$ cat config.mk
export PLATFORM = ihp-sg13g2
export DESIGN_NAME = collision_monitor_flat
export DESIGN_NICKNAME = d
export VERILOG_FILES = /design/src/rtl/collision_monitor_if.sv /design/src/rtl/collision_monitor.sv /design/src/flat_wrapper.sv
export SDC_FILE = /design/constraint.sdc
export NUM_CORES = 1
export LEC_CHECK = 0
export BUFFER_PORTS_ARGS = -buffer_cell sg13g2_buf_2
export CORE_MARGIN = 20
export CORE_UTILIZATION = 64
export DETAILED_ROUTE_END_ITERATION = 7
export PLACE_DENSITY = 0.95
export REMOVE_ABC_BUFFERS = 1
export SETUP_SLACK_MARGIN = 0.5
export SYNTH_ARGS = -nofsm -noshare
export SYNTH_HDL_FRONTEND = slang
export SYNTH_SLANG_ARGS = --single-unit
$ cat constraint.sdc
create_clock -name clk -period 4.07 [get_ports clk]
set_input_delay 1.0175 -clock clk [delete_from_list [all_inputs] [get_ports clk]]
set_output_delay 1.0175 -clock clk [all_outputs]
set_load 0.03 [all_outputs]
$ cat src/rtl/collision_monitor_if.sv
//------------------------------------------------------------------------------
// Module   : collision_monitor_if
// Brief    : Bus bundle between object-position logic and the collision monitor.
// Revision : 1.0 - initial release
//------------------------------------------------------------------------------
`default_nettype none

interface collision_monitor_if #(
    parameter int W      = 10,
    parameter int N_OBST = 4,
    parameter int IDX_W  = 2
);
    logic                  frame_tick;
    logic                  start;
    logic [W-1:0]          dino_x;
    logic [W-1:0]          dino_y;
    logic [N_OBST*W-1:0]   obst_x;
    logic [N_OBST*W-1:0]   obst_y;
    logic [N_OBST-1:0]     obst_valid;
    logic [N_OBST-1:0]     hit_mask;
    logic                  hit_any;
    logic                  running;
    logic                  game_over;
    logic [IDX_W-1:0]      hit_idx;

    modport master (
        output frame_tick, start, dino_x, dino_y, obst_x, obst_y, obst_valid,
        input  hit_mask, hit_any, running, game_over, hit_idx
    );

    modport slave (
        input  frame_tick, start, dino_x, dino_y, obst_x, obst_y, obst_valid,
        output hit_mask, hit_any, running, game_over, hit_idx
    );
endinterface

`default_nettype wire

$ cat src/rtl/collision_monitor.sv
//------------------------------------------------------------------------------
// Module   : collision_monitor
// Brief    : Multi-obstacle box-overlap check with persistence filter and
//            latched game over. Optional start-of-run grace: COLLIDE_GRACE_EN.
// Revision : 1.0 - initial release
//------------------------------------------------------------------------------
`default_nettype none

module collision_monitor #(
    parameter int W            = 10,
    parameter int N_OBST       = 4,
    parameter int IDX_W        = 2,
    parameter int DINO_HW      = 20,
    parameter int DINO_HH      = 25,
    parameter int OBST_HW      = 10,
    parameter int OBST_HH      = 20,
    parameter int HIT_FRAMES   = 2,
    parameter int GRACE_FRAMES = 30
) (
    input  logic                  clk,
    input  logic                  restart,
    collision_monitor_if.slave    bus
);

    localparam logic [1:0] c_ST_IDLE = 2'd0;
    localparam logic [1:0] c_ST_RUN  = 2'd1;
    localparam logic [1:0] c_ST_OVER = 2'd2;

    localparam int             c_CNT_W      = $clog2(HIT_FRAMES) + 1;
    localparam logic [c_CNT_W-1:0] c_HIT_FRAMES = c_CNT_W'(HIT_FRAMES);
    localparam logic [W:0]     c_TH_X       = (W+1)'(DINO_HW + OBST_HW);
    localparam logic [W:0]     c_TH_Y       = (W+1)'(DINO_HH + OBST_HH);

    generate
        if (HIT_FRAMES < 1 || GRACE_FRAMES < 0 || N_OBST < 1 || N_OBST > 8 ||
            IDX_W < 1 || IDX_W < $clog2(N_OBST)) begin : g_param_check
            $error("collision_monitor: illegal parameter combination");
        end
    endgenerate

    logic [1:0]          r_state;
    logic [1:0]          w_state_nxt;
    logic [c_CNT_W-1:0]  r_hit_cnt;
    logic [c_CNT_W-1:0]  w_hit_cnt_nxt;
    logic [c_CNT_W-1:0]  w_hit_cnt_inc;
    logic [IDX_W-1:0]    r_hit_idx;
    logic [IDX_W-1:0]    w_hit_idx_nxt;
    logic [IDX_W-1:0]    w_low_idx;
    logic [N_OBST-1:0]   r_hit_mask;
    logic                r_hit_any;
    logic [N_OBST-1:0]   w_hit;
    logic                w_in_grace;

    // Per-channel overlap: |a-b| in W+1-bit signed so no coordinate pair wraps.
    generate
        for (genvar k = 0; k < N_OBST; k++) begin : g_chan
            logic signed [W:0] w_dx_s;
            logic signed [W:0] w_dy_s;
            logic [W:0]        w_adx;
            logic [W:0]        w_ady;

            assign w_dx_s   = $signed({1'b0, bus.dino_x}) - $signed({1'b0, bus.obst_x[k*W +: W]});
            assign w_dy_s   = $signed({1'b0, bus.dino_y}) - $signed({1'b0, bus.obst_y[k*W +: W]});
            assign w_adx    = (w_dx_s < 0) ? -w_dx_s : w_dx_s;
            assign w_ady    = (w_dy_s < 0) ? -w_dy_s : w_dy_s;
            assign w_hit[k] = bus.obst_valid[k] && (w_adx < c_TH_X) && (w_ady < c_TH_Y);
        end
    endgenerate

    always_ff @(posedge clk) begin
        if (restart) begin
            r_hit_mask <= '0;
            r_hit_any  <= 1'b0;
        end else begin
            r_hit_mask <= w_hit;
            r_hit_any  <= |w_hit;
        end
    end

    // Scan downward so the lowest set channel is the one left standing.
    always_comb begin
        w_low_idx = '0;
        for (int i = N_OBST - 1; i >= 0; i--) begin
            if (r_hit_mask[i]) begin
                w_low_idx = IDX_W'(i);
            end
        end
    end

    assign w_hit_cnt_inc = (r_hit_cnt == '1) ? r_hit_cnt : r_hit_cnt + 1'b1;

`ifdef COLLIDE_GRACE_EN
    localparam int c_GRACE_W = (GRACE_FRAMES > 0) ? $clog2(GRACE_FRAMES + 1) : 1;

    logic [c_GRACE_W-1:0] r_grace;
    logic [c_GRACE_W-1:0] w_grace_nxt;

    assign w_in_grace = (r_grace != '0);

    always_comb begin
        w_grace_nxt = r_grace;
        if (r_state == c_ST_IDLE && bus.start) begin
            w_grace_nxt = c_GRACE_W'(GRACE_FRAMES);
        end else if (r_state == c_ST_RUN && bus.frame_tick && w_in_grace) begin
            w_grace_nxt = r_grace - 1'b1;
        end
    end

    always_ff @(posedge clk) begin
        if (restart) begin
            r_grace <= '0;
        end else begin
            r_grace <= w_grace_nxt;
        end
    end
`else
    assign w_in_grace = 1'b0;
`endif

    always_comb begin
        w_state_nxt   = r_state;
        w_hit_cnt_nxt = r_hit_cnt;
        w_hit_idx_nxt = r_hit_idx;
        case (r_state)
            c_ST_IDLE: begin
                if (bus.start) begin
                    w_state_nxt   = c_ST_RUN;
                    w_hit_cnt_nxt = '0;
                end
            end
            c_ST_RUN: begin
                // Only the overlap sampled on a frame tick advances the filter.
                if (bus.frame_tick) begin
                    if (w_in_grace) begin
                        w_hit_cnt_nxt = '0;
                    end else if (r_hit_any) begin
                        w_hit_cnt_nxt = w_hit_cnt_inc;
                        if (w_hit_cnt_inc == c_HIT_FRAMES) begin
                            w_state_nxt   = c_ST_OVER;
                            w_hit_idx_nxt = w_low_idx;
                        end
                    end else begin
                        w_hit_cnt_nxt = '0;
                    end
                end
            end
            c_ST_OVER: begin
                w_state_nxt = c_ST_OVER;
            end
            default: begin
                w_state_nxt = c_ST_IDLE;
            end
        endcase
    end

    always_ff @(posedge clk) begin
        if (restart) begin
            r_state   <= c_ST_IDLE;
            r_hit_cnt <= '0;
            r_hit_idx <= '0;
        end else begin
            r_state   <= w_state_nxt;
            r_hit_cnt <= w_hit_cnt_nxt;
            r_hit_idx <= w_hit_idx_nxt;
        end
    end

    assign bus.hit_mask  = r_hit_mask;
    assign bus.hit_any   = r_hit_any;
    assign bus.running   = (r_state == c_ST_RUN);
    assign bus.game_over = (r_state == c_ST_OVER);
    assign bus.hit_idx   = r_hit_idx;

endmodule

`default_nettype wire

$ cat src/flat_wrapper.sv
// flat-port wrapper written by rule: the top's interface ports become plain ports
module collision_monitor_flat 
#(
    parameter int W            = 10,
    parameter int N_OBST       = 4,
    parameter int IDX_W        = 2,
    parameter int DINO_HW      = 20,
    parameter int DINO_HH      = 25,
    parameter int OBST_HW      = 10,
    parameter int OBST_HH      = 20,
    parameter int HIT_FRAMES   = 2,
    parameter int GRACE_FRAMES = 30
)
  (clk, restart, bus_frame_tick, bus_start, bus_dino_x, bus_dino_y, bus_obst_x, bus_obst_y, bus_obst_valid, bus_hit_mask, bus_hit_any, bus_running, bus_game_over, bus_hit_idx);
  collision_monitor_if #(.W(W), .N_OBST(N_OBST), .IDX_W(IDX_W)) bus_i ();
  input  logic clk;
  input  logic restart;
  input wire logic [$bits(bus_i.frame_tick)-1:0] bus_frame_tick;
  input wire logic [$bits(bus_i.start)-1:0] bus_start;
  input wire logic [$bits(bus_i.dino_x)-1:0] bus_dino_x;
  input wire logic [$bits(bus_i.dino_y)-1:0] bus_dino_y;
  input wire logic [$bits(bus_i.obst_x)-1:0] bus_obst_x;
  input wire logic [$bits(bus_i.obst_y)-1:0] bus_obst_y;
  input wire logic [$bits(bus_i.obst_valid)-1:0] bus_obst_valid;
  output wire logic [$bits(bus_i.hit_mask)-1:0] bus_hit_mask;
  output wire logic [$bits(bus_i.hit_any)-1:0] bus_hit_any;
  output wire logic [$bits(bus_i.running)-1:0] bus_running;
  output wire logic [$bits(bus_i.game_over)-1:0] bus_game_over;
  output wire logic [$bits(bus_i.hit_idx)-1:0] bus_hit_idx;
  assign bus_i.frame_tick = bus_frame_tick;
  assign bus_i.start = bus_start;
  assign bus_i.dino_x = bus_dino_x;
  assign bus_i.dino_y = bus_dino_y;
  assign bus_i.obst_x = bus_obst_x;
  assign bus_i.obst_y = bus_obst_y;
  assign bus_i.obst_valid = bus_obst_valid;
  assign bus_hit_mask = bus_i.hit_mask;
  assign bus_hit_any = bus_i.hit_any;
  assign bus_running = bus_i.running;
  assign bus_game_over = bus_i.game_over;
  assign bus_hit_idx = bus_i.hit_idx;
  collision_monitor #(.W(W), .N_OBST(N_OBST), .IDX_W(IDX_W), .DINO_HW(DINO_HW), .DINO_HH(DINO_HH), .OBST_HW(OBST_HW), .OBST_HH(OBST_HH), .HIT_FRAMES(HIT_FRAMES), .GRACE_FRAMES(GRACE_FRAMES)) u_core (.clk(clk), .restart(restart), .bus(bus_i));
endmodule
==> reports/qor.tcl, run 1 <==
set qor(yosys_most_used_dff) {dfrbpq_1}
set qor(critPathLaunchType) {input port}
set qor(clock_root_buffer) {buf_4}
set qor(mostFrequentLayoutCell) {nor2_1}
set qor(timing.rr.end) {u_core.bus.hit_idx[0]}
set qor(min-delay-start) {u_core.r_hit_cnt[1]}
set qor(grt_max_degree) 9
set qor(max_slew.worst_pin.slew_ps) 491
set qor(critPathCaptureType) {register}
set qor(period_needed_ps) 3340
set qor(place_hpwl_um) 25900
set qor(synth_area_per_cell_um2) 10.1
set qor(drt_iter0_drc) 668
set qor(worst_reg_to_reg_setup_slack_ps) 3090
set qor(groute.usage.overall_pct) 12.2
set qor(finalWeightedCongestion) 0.592
set qor(setup_repair_after_global_routing_missed_its_margin) {false}
set qor(post-layout-total-power_uw) 793
set qor(final_layout_size_suffix_gt1_share_pct) 10.6
set qor(worstPathCellList) {buf_2 -> buf_1 -> inv_2 -> buf_1 -> a221oi_1 -> o21ai_1 -> o21ai_1 -> a221oi_1 -> nor2_2 -> mux2_1 -> nor4_1 -> mux2_1 -> a22oi_1 -> nor4_1 -> or4_1}
set qor(rows) 35
set qor(fmax_mhz) 300
set qor(fanout_violations) 0
set qor(antenna_cells) 0
set qor(cts_sinks) 11
set qor(i_o_pin_total) 117
set qor(min_delay_worst_endpoint) {u_core.r_hit_cnt[1]}
set qor(cts_buffer_depth) 2
set qor(power_density_mw_per_mm2) 61.8
set qor(die_y_um) 178
set qor(start_util_pct) 67.1
set qor(finalSetupViolations) 0
set qor(areaGrowthSynthToFinish_pct) 4.63
set qor(worst_clk_skew_ps) 3.72
set qor(arrival_ps) 3390
set qor(chipWidth_um) 178
set qor(clock_tree_from_tritoncts) {built}
set qor(grt_antenna_before_repair) 0
set qor(synth.yosys.warnings) 1
set qor(max_cap_violations) 0
set qor(remaining_drc_errors) 0
set qor(wl_per_cell_um) 23.5
set qor(cts_made_buffers) 3
set qor(routed-via-count) 9043
set qor(finalCritPeriodShare_pct) 82.0
set qor(global_route.overflow_total) 0
set qor(setup_total_negative_slack_ps) 0
set qor(post_synth_inst_count) 1209
set qor(post_synthesis_sequential_area_ratio_pct) 4.39
set qor(netlist_area_mm2) 0.0123
set qor(path_clk_slew_ps) 40
set qor(num-nets-final) 1396
set qor(slew_violations) 0
set qor(drtAntennaViolNets) 0
set qor(relSlewSlack_pct) 80.4
set qor(die_area_mm2) 0.0318
set qor(worstPathRequired_ps) 4120
set qor(clock_latency_ps) 170
set qor(holdCritPathClass) {register to register}
set qor(cts_setup_buffers) 0
set qor(vdd.ir_drop.worst_mv) 1.84
set qor(taps) 0
set qor(mostFrequentLayoutCells) {nor2_1 (127), buf_2 (116), o21ai_1 (110), nand2_1 (99), a21oi_1 (87)}
set qor(worstPathMaxFanout) 8
set qor(finalWirelength_um) 30200
set qor(grt_first_pass_wirelength_um) 47700
set qor(drt-pass1-iter-count) 6
set qor(synth_seq_cells) 11
set qor(timing.setup.critical_path_class) {input port to register}
set qor(final_design_area_no_fill_mm2) 0.0128
set qor(port_buffers) 116
set qor(grt_pass1_vias) 8160
set qor(r2r_start) {u_core.r_state[0]}
set qor(power_leakage_uw) 0.407
set qor(worst_path_largest_cell_delay_ps) 230
set qor(final_hold_viol_count) 0
set qor(cts-hold-fix-buffers) 0
set qor(vias_per_cell) 7.03
set qor(netlist-cell-type-count) 38
set qor(reg2regPathDepth) 4
set qor(run_status) {completed}
set qor(post_cts_resize_count) 0
set qor(htree_levels) 1
set qor(post_placement_cell_area_mm2) 0.0128
set qor(worst_hold_path.num_cells) 2
set qor(critPathSlowestCell) {a221oi_1}
set qor(fp.coreArea_mm2) 0.0183
-- routing by layer --
layer | wire [um] | global-route usage [%]
Metal5 | 30 | 0
Metal4 | 3650 | 1.59
Metal3 | 12700 | 18.0
Metal2 | 13800 | 30.8
-- worst max-delay path by stage --
stage / startpoint / to / slack, ps / cells after the start
after detailed placement: bus_dino_y[2] / u_core.bus.hit_any / 620 / 15
after CTS: bus_dino_y[2] / u_core.bus.hit_any / 790 / 15
after floorplan: bus_dino_x[2] / u_core.bus.hit_any / 1210 / 12
after global routing: bus_dino_y[2] / u_core.bus.hit_any / 510 / 15
after global placement: bus_dino_x[1] / u_core.bus.hit_any / 770 / 13
final: bus_dino_y[2] / u_core.bus.hit_any / 730 / 15
-- synthesized netlist by cell type, types with 12 or more instances --
| master | n | area [um2] |
|---|---|---|
| xor2_1 | 21 | 305 |
| or3_1 | 13 | 165 |
| inv_1 | 55 | 299 |
| nor2b_1 | 73 | 662 |
| and3_1 | 18 | 229 |
| a21oi_1 | 87 | 789 |
| and4_1 | 12 | 174 |
| nor3_1 | 61 | 553 |
| and2_1 | 31 | 281 |
| buf_2 | 25 | 227 |
| xnor2_1 | 41 | 595 |
| a22oi_1 | 26 | 282 |
| nand2_1 | 99 | 719 |
| o21ai_1 | 110 | 998 |
| nor4_1 | 29 | 316 |
| mux2_1 | 24 | 435 |
| buf_1 | 55 | 399 |
| nand3b_1 | 12 | 152 |
| a21o_1 | 29 | 368 |
| nand2b_1 | 67 | 608 |
| nand3_1 | 46 | 417 |
| a221oi_1 | 44 | 639 |
| or2_1 | 18 | 163 |
| nand4_1 | 30 | 327 |
| nor2_1 | 127 | 922 |
-- through the flow --
step                hold WS, ps  util [%]  setup slack [ps]  std cells
global placement            268      69.9               767       1283
detailed placement          278      69.9               622       1283
floorplan                   258         -              1210       1123
global route                313      70.2               512       1287
CTS                         289      70.2               793       1287
finish                      286      70.2               733       1287
-- final cells by class --
type | count | area (um2)
repair buffers | 160 | 1370
fillers | 949 | 5460
inverters | 57 | 314
clock buffers | 3 | 43.5
clock inverters | 1 | 5.44
flip-flops and latches | 11 | 539
tie cells | 11 | 79.8
multi-input cells | 1044 | 10500
-- power by group --
part	internal, uW	total [uW]	switching [uW]
Combinational	242	595	353
Sequential	147	148	0.778
Clock	27.8	49.9	21.9
-- registers in the layout, indices dropped and copies added, names as in the netlist --
| signal | flops |
|---|---|
| u_core.r_hit_cnt | 2 |
| u_core.bus.hit_idx | 2 |
| u_core.bus.hit_any | 1 |
| u_core.bus.hit_mask | 4 |
| u_core.r_state | 2 |
-- cells by family (layout without fill, tap and decap cells) --
| kind of cell | count (synthesis) | after routing | synth area share [%] |
|---|---|---|---|
| simple gates | 659 | 659 | 49.1 |
| compound gates | 299 | 299 | 25.4 |
| buf+inv | 153 | 221 | 10.1 |
| xor+xnor | 62 | 62 | 7.34 |
| mux | 24 | 24 | 3.55 |
| flops | 11 | 11 | 4.39 |
| other cells | 1 | 11 | 0.0592 |
-- critical path, delay by kind of cell --
family,cells,cell delay [ps]
and+or+nand+nor,4,680
AOI/OAI and AO/OA,5,780
buffers and inverters,4,560
muxes,2,330
Power figures use the tool's default switching activity.
==> inputs of run 2 (changes only) <==
Settings changed: CORE_UTILIZATION 64 to 63, PLACE_DENSITY 0.95 to 0.94.
Clock period 4.07 ns to 3.3 ns, I/O delays scaled along.
==> run 2 against run 1 <==
  * Clock power is 100% higher
  * Register-to-register slack worse by 790 ps
  * Worst hold slack better by 4.1 ps
  * Power is 38% higher
  * Global-route usage is 0.24 points lower
  * Sequential share of layout area is 0.28 points lower
  * Largest cell class unchanged
==> reports/qor.tcl, run 2 (synthesis gave the netlist of run 1 again) <==
set qor(run_status) {completed}
set qor(finalWirelength_um) 32700 ;# +8.3%
set qor(cts-hold-fix-buffers) 0 ;# unchanged
set qor(chipWidth_um) 180 ;# +0.61%
set qor(final_hold_viol_count) 0 ;# unchanged
set qor(num-nets-final) 1466 ;# +5.0%
set qor(clock_latency_ps) 120 ;# -50 ps
set qor(final_design_area_no_fill_mm2) 0.0138 ;# +7.2%
set qor(cts_buffer_depth) 2 ;# unchanged
set qor(flip_flop_count_of_the_largest_register_after_layout) 4 ;# unchanged
set qor(post-place-cells) 1284 ;# +0.078%
set qor(final_layout_size_suffix_gt1_share_pct) 13.7 ;# +3.1 points
set qor(drt-pass1-iter-count) 5 ;# -1
set qor(grt_antenna_before_repair) 0 ;# unchanged
set qor(grt_max_degree) 9 ;# unchanged
set qor(max_slew.worst_pin.slew_ps) 450 ;# -41.1 ps
set qor(start_util_pct) 64.8 ;# -2.3 points
set qor(die_y_um) 180 ;# +0.61%
set qor(setup_total_negative_slack_ps) 0 ;# unchanged
set qor(i_o_pin_total) 117 ;# unchanged
set qor(post_layout_nonfiller_instances) 1357 ;# +5.4%
set qor(cts_sinks) 11 ;# unchanged
set qor(clock_tree_from_tritoncts) {built}
set qor(critPathLaunchType) {input port}
set qor(routed_wire_length_on_metal3_um) 13700 ;# +7.9%
set qor(place_hpwl_um) 25100 ;# -3.1%
set qor(mostFrequentLayoutCells) {buf_2 (125), nor2_1 (124), o21ai_1 (110), nand2_1 (99), buf_1 (90)}
set qor(wirelength_metal2_um) 15200 ;# +9.7%
set qor(finalWeightedCongestion) 0.552 ;# -6.8%
set qor(power_leakage_uw) 0.416 ;# +2.3%
set qor(mostFrequentLayoutCell) {buf_2}
set qor(drtAntennaViolNets) 0 ;# unchanged
set qor(path_clk_slew_ps) 30 ;# about the same
set qor(finalSetupViolations) 0 ;# unchanged
set qor(timing.setup.critical_path_class) {input port to register}
set qor(htree_levels) 1 ;# unchanged
set qor(wl_metal4_um) 3820 ;# +4.6%
set qor(max_cap_violations) 0 ;# unchanged
set qor(holdCritPathClass) {register to register}
set qor(worst_reg_to_reg_setup_slack_ps) 2300 ;# -790 ps
set qor(clock_root_buffer) {buf_8}
set qor(global_route.overflow_total) 0 ;# unchanged
set qor(drt_iter0_drc) 966 ;# +45%
set qor(antenna_cells) 0 ;# unchanged
set qor(grt_pass1_vias) 8050 ;# -1.3%
set qor(worst_clk_skew_ps) 0.882 ;# -2.84 ps
set qor(die_area_mm2) 0.0322 ;# +1.2%
set qor(finalCritPeriodShare_pct) 86.3
set qor(relSlewSlack_pct) 82.1 ;# +1.6 points
set qor(post_placement_cell_area_mm2) 0.0128 ;# about the same
set qor(arrival_ps) 2850 ;# -540 ps
set qor(worstPathMaxFanout) 7 ;# -1
set qor(critPathCaptureType) {register}
set qor(routed-via-count) 9655 ;# +6.8%
set qor(vdd.ir_drop.worst_mv) 1.48 ;# -19%
set qor(power_density_mw_per_mm2) 79.4 ;# +29%
set qor(period_needed_ps) 2850
set qor(taps) 0 ;# unchanged
set qor(cts_made_buffers) 3 ;# unchanged
set qor(remaining_drc_errors) 0 ;# unchanged
set qor(rows) 36 ;# +2.9%
set qor(fmax_mhz) 351
set qor(port_buffers) 116 ;# unchanged
set qor(fp.coreArea_mm2) 0.0189 ;# +3.6%
set qor(areaGrowthSynthToFinish_pct) 12.2
set qor(groute.usage.overall_pct) 11.9 ;# -0.24 points
set qor(fanout_violations) 0 ;# unchanged
set qor(setup_repair_after_global_routing_missed_its_margin) {true}
set qor(worstPathRequired_ps) 3310 ;# -810 ps
set qor(wl_per_cell_um) 24.1 ;# +2.7%
set qor(grt_first_pass_wirelength_um) 47200 ;# -1.1%
set qor(vias_per_cell) 7.11 ;# +1.3%
set qor(slew_violations) 0 ;# unchanged
==> run 2: cell count changes in the layout (fill, tap and decap cells not counted), sizes merged <==
cell / previous run / this run
buf: 163 / 233
==> run 2: critical path, stage by stage <==
cell	delay (ps)
buf_4	80
buf_8	80
nand2b_2	60
a21oi_2	110
buf_1	90
a22oi_1	100
nand4_1	90
buf_2	110
nand3_1	120
o21ai_1	100
nand3_1	130
buf_4	110
buf_1	70
a221oi_1	290
a221oi_1	170
and4_1	120
or4_1	180
==> run 2: where the power goes <==
group / internal, uW / switching, uW / total (uW)
Sequential: 182 / 0.950 / 183
Combinational: 344 / 466 / 810
Clock: 67.8 / 32.0 / 100
Total: 594 / 499 / 1090
==> run 2: routing by layer <==
layer	vias to the layer above	part of all wire [%]	global-route usage, %
Metal5	-	0.061	0
Metal3	735	42	17.9
Metal1	4557	-	-
Metal4	6	12	0.639
Metal2	4357	46	30.8
==> run 2: stage by stage <==
step                utilization, %  total power, uW  setup slack (ps)  hold slack, ps
floorplan                        -              674               632             258
global placement              67.5              868               228             273
detailed placement            67.5              892               124             277
CTS                           69.4             1020               503             284
global route                  72.7             1160               350             303
finish                        72.7             1090               451             290
==> run 2: layout make-up <==
| type | instances | area [um2] |
|---|---|---|
| sequential | 11 | 539 |
| tie | 11 | 79.8 |
| clock buffer | 3 | 70.8 |
| multi-input combinational | 1044 | 10600 |
| clock inverter | 1 | 5.44 |
| timing repair buffer | 230 | 2160 |
| inverter | 57 | 318 |
| fill | 886 | 5180 |
==> run 2: path summary, 6_finish.rpt <==
| check | start | cells after the start | endpoint |
|---|---|---|---|
| min | u_core.r_state[1] | 1 | u_core.r_state[0] |
| max reg2reg | u_core.r_state[0] | 4 | u_core.bus.hit_idx[0] |
| max | bus_dino_y[1] | 17 | u_core.bus.hit_any |
| min reg2reg | u_core.r_state[1] | 1 | u_core.r_state[0] |
==> run 2: what timing repair did <==
action | 4_1_cts | 5_1_grt
gates resized for setup | 12 | 49
setup buffers | 28 | 41
endpoints found under the hold margin | 0 | 0
pin swaps | 23 | 44
endpoints found under the setup margin | 4 | 5
==> inputs of run 3 (changes only) <==
Settings changed: CORE_UTILIZATION 63 to 29, PLACE_DENSITY 0.94 to 0.53.
==> run 3 against run 2 <==
  * Power fell by 0.93%
  * Count of clock-buffer cells in the layout is the same
  * Non-clock buffer count is 14 higher
==> reports/qor.tcl, run 3 (synthesis gave the netlist of run 1 again) <==
set qor(run_status) {completed}
set qor(path_clk_slew_ps) 30 ;# about the same
set qor(setup_total_negative_slack_ps) 0 ;# unchanged
set qor(i_o_pin_total) 117 ;# unchanged
set qor(vdd.ir_drop.worst_mv) 0.756 ;# -49%
set qor(hold_worst_slack_ps) 288 ;# -2.17 ps
set qor(period_needed_ps) 2780 ;# -71.8 ps
set qor(global_route.overflow_total) 0 ;# unchanged
set qor(cts_sinks) 11 ;# unchanged
set qor(vias_per_cell) 6.43 ;# -9.7%
set qor(relSlewSlack_pct) 85.1 ;# +3.1 points
set qor(port_buffers) 116 ;# unchanged
set qor(mostFrequentLayoutCells) {buf_2 (137), nor2_1 (126), o21ai_1 (110), nand2_1 (99), buf_1 (97)}
set qor(grt_max_degree) 9 ;# unchanged
set qor(fanout_violations) 0 ;# unchanged
set qor(taps) 0 ;# unchanged
set qor(cts_buffer_depth) 2 ;# unchanged
set qor(rows) 53 ;# +47%
set qor(die_y_um) 246 ;# +37%
set qor(areaGrowthSynthToFinish_pct) 12.2 ;# about the same
set qor(max_slew.worst_pin.slew_ps) 373 ;# -77.1 ps
set qor(finalSetupViolations) 0 ;# unchanged
set qor(drt-pass1-iter-count) 5 ;# unchanged
set qor(clock_root_buffer) {buf_8}
set qor(cts_made_buffers) 3 ;# unchanged
set qor(grt_antenna_before_repair) 0 ;# unchanged
set qor(fmax_mhz) 360 ;# +2.6%
set qor(finalCritPeriodShare_pct) 84.1 ;# -2.2 points
set qor(htree_levels) 1 ;# unchanged
set qor(remaining_drc_errors) 0 ;# unchanged
set qor(power_density_mw_per_mm2) 78.7 ;# -0.97%
set qor(chipWidth_um) 246 ;# +37%
set qor(grt_first_pass_wirelength_um) 52400 ;# +11%
set qor(final_hold_viol_count) 0 ;# unchanged
set qor(start_util_pct) 29.8 ;# -35 points
set qor(worst_hold_path.num_cells) 2 ;# +1
set qor(final_layout_size_suffix_gt1_share_pct) 13.8 ;# +0.079 points
set qor(critPathLaunchType) {input port}
set qor(worstPathMaxFanout) 7 ;# unchanged
set qor(wl_per_cell_um) 25.4 ;# +5.5%
set qor(reg2regPathDepth) 4 ;# unchanged
set qor(num-nets-final) 1480 ;# +0.95%
set qor(critPathCaptureType) {register}
set qor(finalWeightedCongestion) 0.561 ;# +1.6%
set qor(slew_violations) 0 ;# unchanged
set qor(worst_clk_skew_ps) 1.16 ;# +0.280 ps
set qor(clock_tree_from_tritoncts) {built}
set qor(flip_flop_count_of_the_largest_register_after_layout) 4 ;# unchanged
set qor(finalWirelength_um) 34800 ;# +6.5%
set qor(fp.coreArea_mm2) 0.0412 ;# +120%
set qor(die_area_mm2) 0.0603 ;# +87%
set qor(arrival_ps) 2790 ;# -60 ps
set qor(antenna_cells) 0 ;# unchanged
set qor(power_leakage_uw) 1.74 ;# +320%
set qor(worstPathRequired_ps) 3310 ;# about the same
set qor(timing.setup.critical_path_class) {input port to register}
set qor(drt_iter0_drc) 574 ;# -41%
set qor(mostFrequentLayoutCell) {buf_2}
set qor(place_hpwl_um) 29000 ;# +16%
set qor(setup_repair_after_global_routing_missed_its_margin) {true}
set qor(groute.usage.overall_pct) 7.11 ;# -4.8 points
set qor(drtAntennaViolNets) 0 ;# unchanged
set qor(grt_pass1_vias) 8413 ;# +4.5%
set qor(clock_latency_ps) 130 ;# about the same
set qor(max_cap_violations) 0 ;# unchanged
set qor(post-layout-total-power_uw) 1080 ;# -0.93%
set qor(routed-via-count) 8809 ;# -8.8%
set qor(holdCritPathClass) {register to register}
## run 3: metrics by stage
step           worst slack [ps]  util, %  cells  instance area, um2
6_report                    523     33.5   1371               13800
5_1_grt                     355     33.5   1371               13800
4_1_cts                     500     32.3   1333               13300
3_5_place_dp                137     31.4   1299               12900
3_3_place_gp                221     31.4   1299               12900
2_1_floorplan               632        -   1123               11400
## run 3: critical path, stage by stage
cell,delay [ps]
buf_8,60
buf_1,110
nand3b_1,190
nor2_1,200
nor4_2,100
nor3_2,130
buf_1,180
nand4_1,140
nand3b_1,80
buf_4,110
a21o_1,90
nand3_1,80
a22oi_1,130
a221oi_1,70
and4_1,120
or4_1,170
## run 3: final cells by class
class                      instances  area [um2]
clock buffer                       3        70.8
clock inverter                     1        5.44
fill                            2933       27400
inverter                          57         316
multi-input combinational       1044       10600
sequential                        11         539
tie                               11        79.8
timing repair buffer             244        2160
## run 3: power breakdown
part / internal, uW / switching (uW)
clock network: 67.9 / 35.5
logic: 342 / 452
registers: 182 / 1.09
total: 592 / 489
## run 3: final timing paths
check / start / slack (ps) / end
setup / recovery: bus_dino_x[0] / 520 / u_core.bus.hit_any
hold / removal: u_core.r_hit_cnt[1] / 290 / u_core.r_hit_cnt[1]
setup reg to reg: u_core.r_state[0] / 2320 / u_core.bus.hit_idx[0]
hold reg to reg: u_core.r_hit_cnt[1] / 290 / u_core.r_hit_cnt[1]
## run 3: layer usage
layer | global-route usage (%) | wire length (um) | part of all wire (%)
Metal5 | 0 | 0 | 0
Metal4 | 0.00719 | 1290 | 3.7
Metal3 | 11.7 | 15700 | 45
Metal2 | 17.3 | 17800 | 51
## run 3: timing repair
action                                 4_1_cts  5_1_grt
gates cloned                                 0        0
pin swaps                                   26       44
setup buffers                               30       38
gates resized for setup                     14       29
endpoints found under the hold margin        0        0
setup endpoints to repair                    3        5
hold buffers                                 0        0
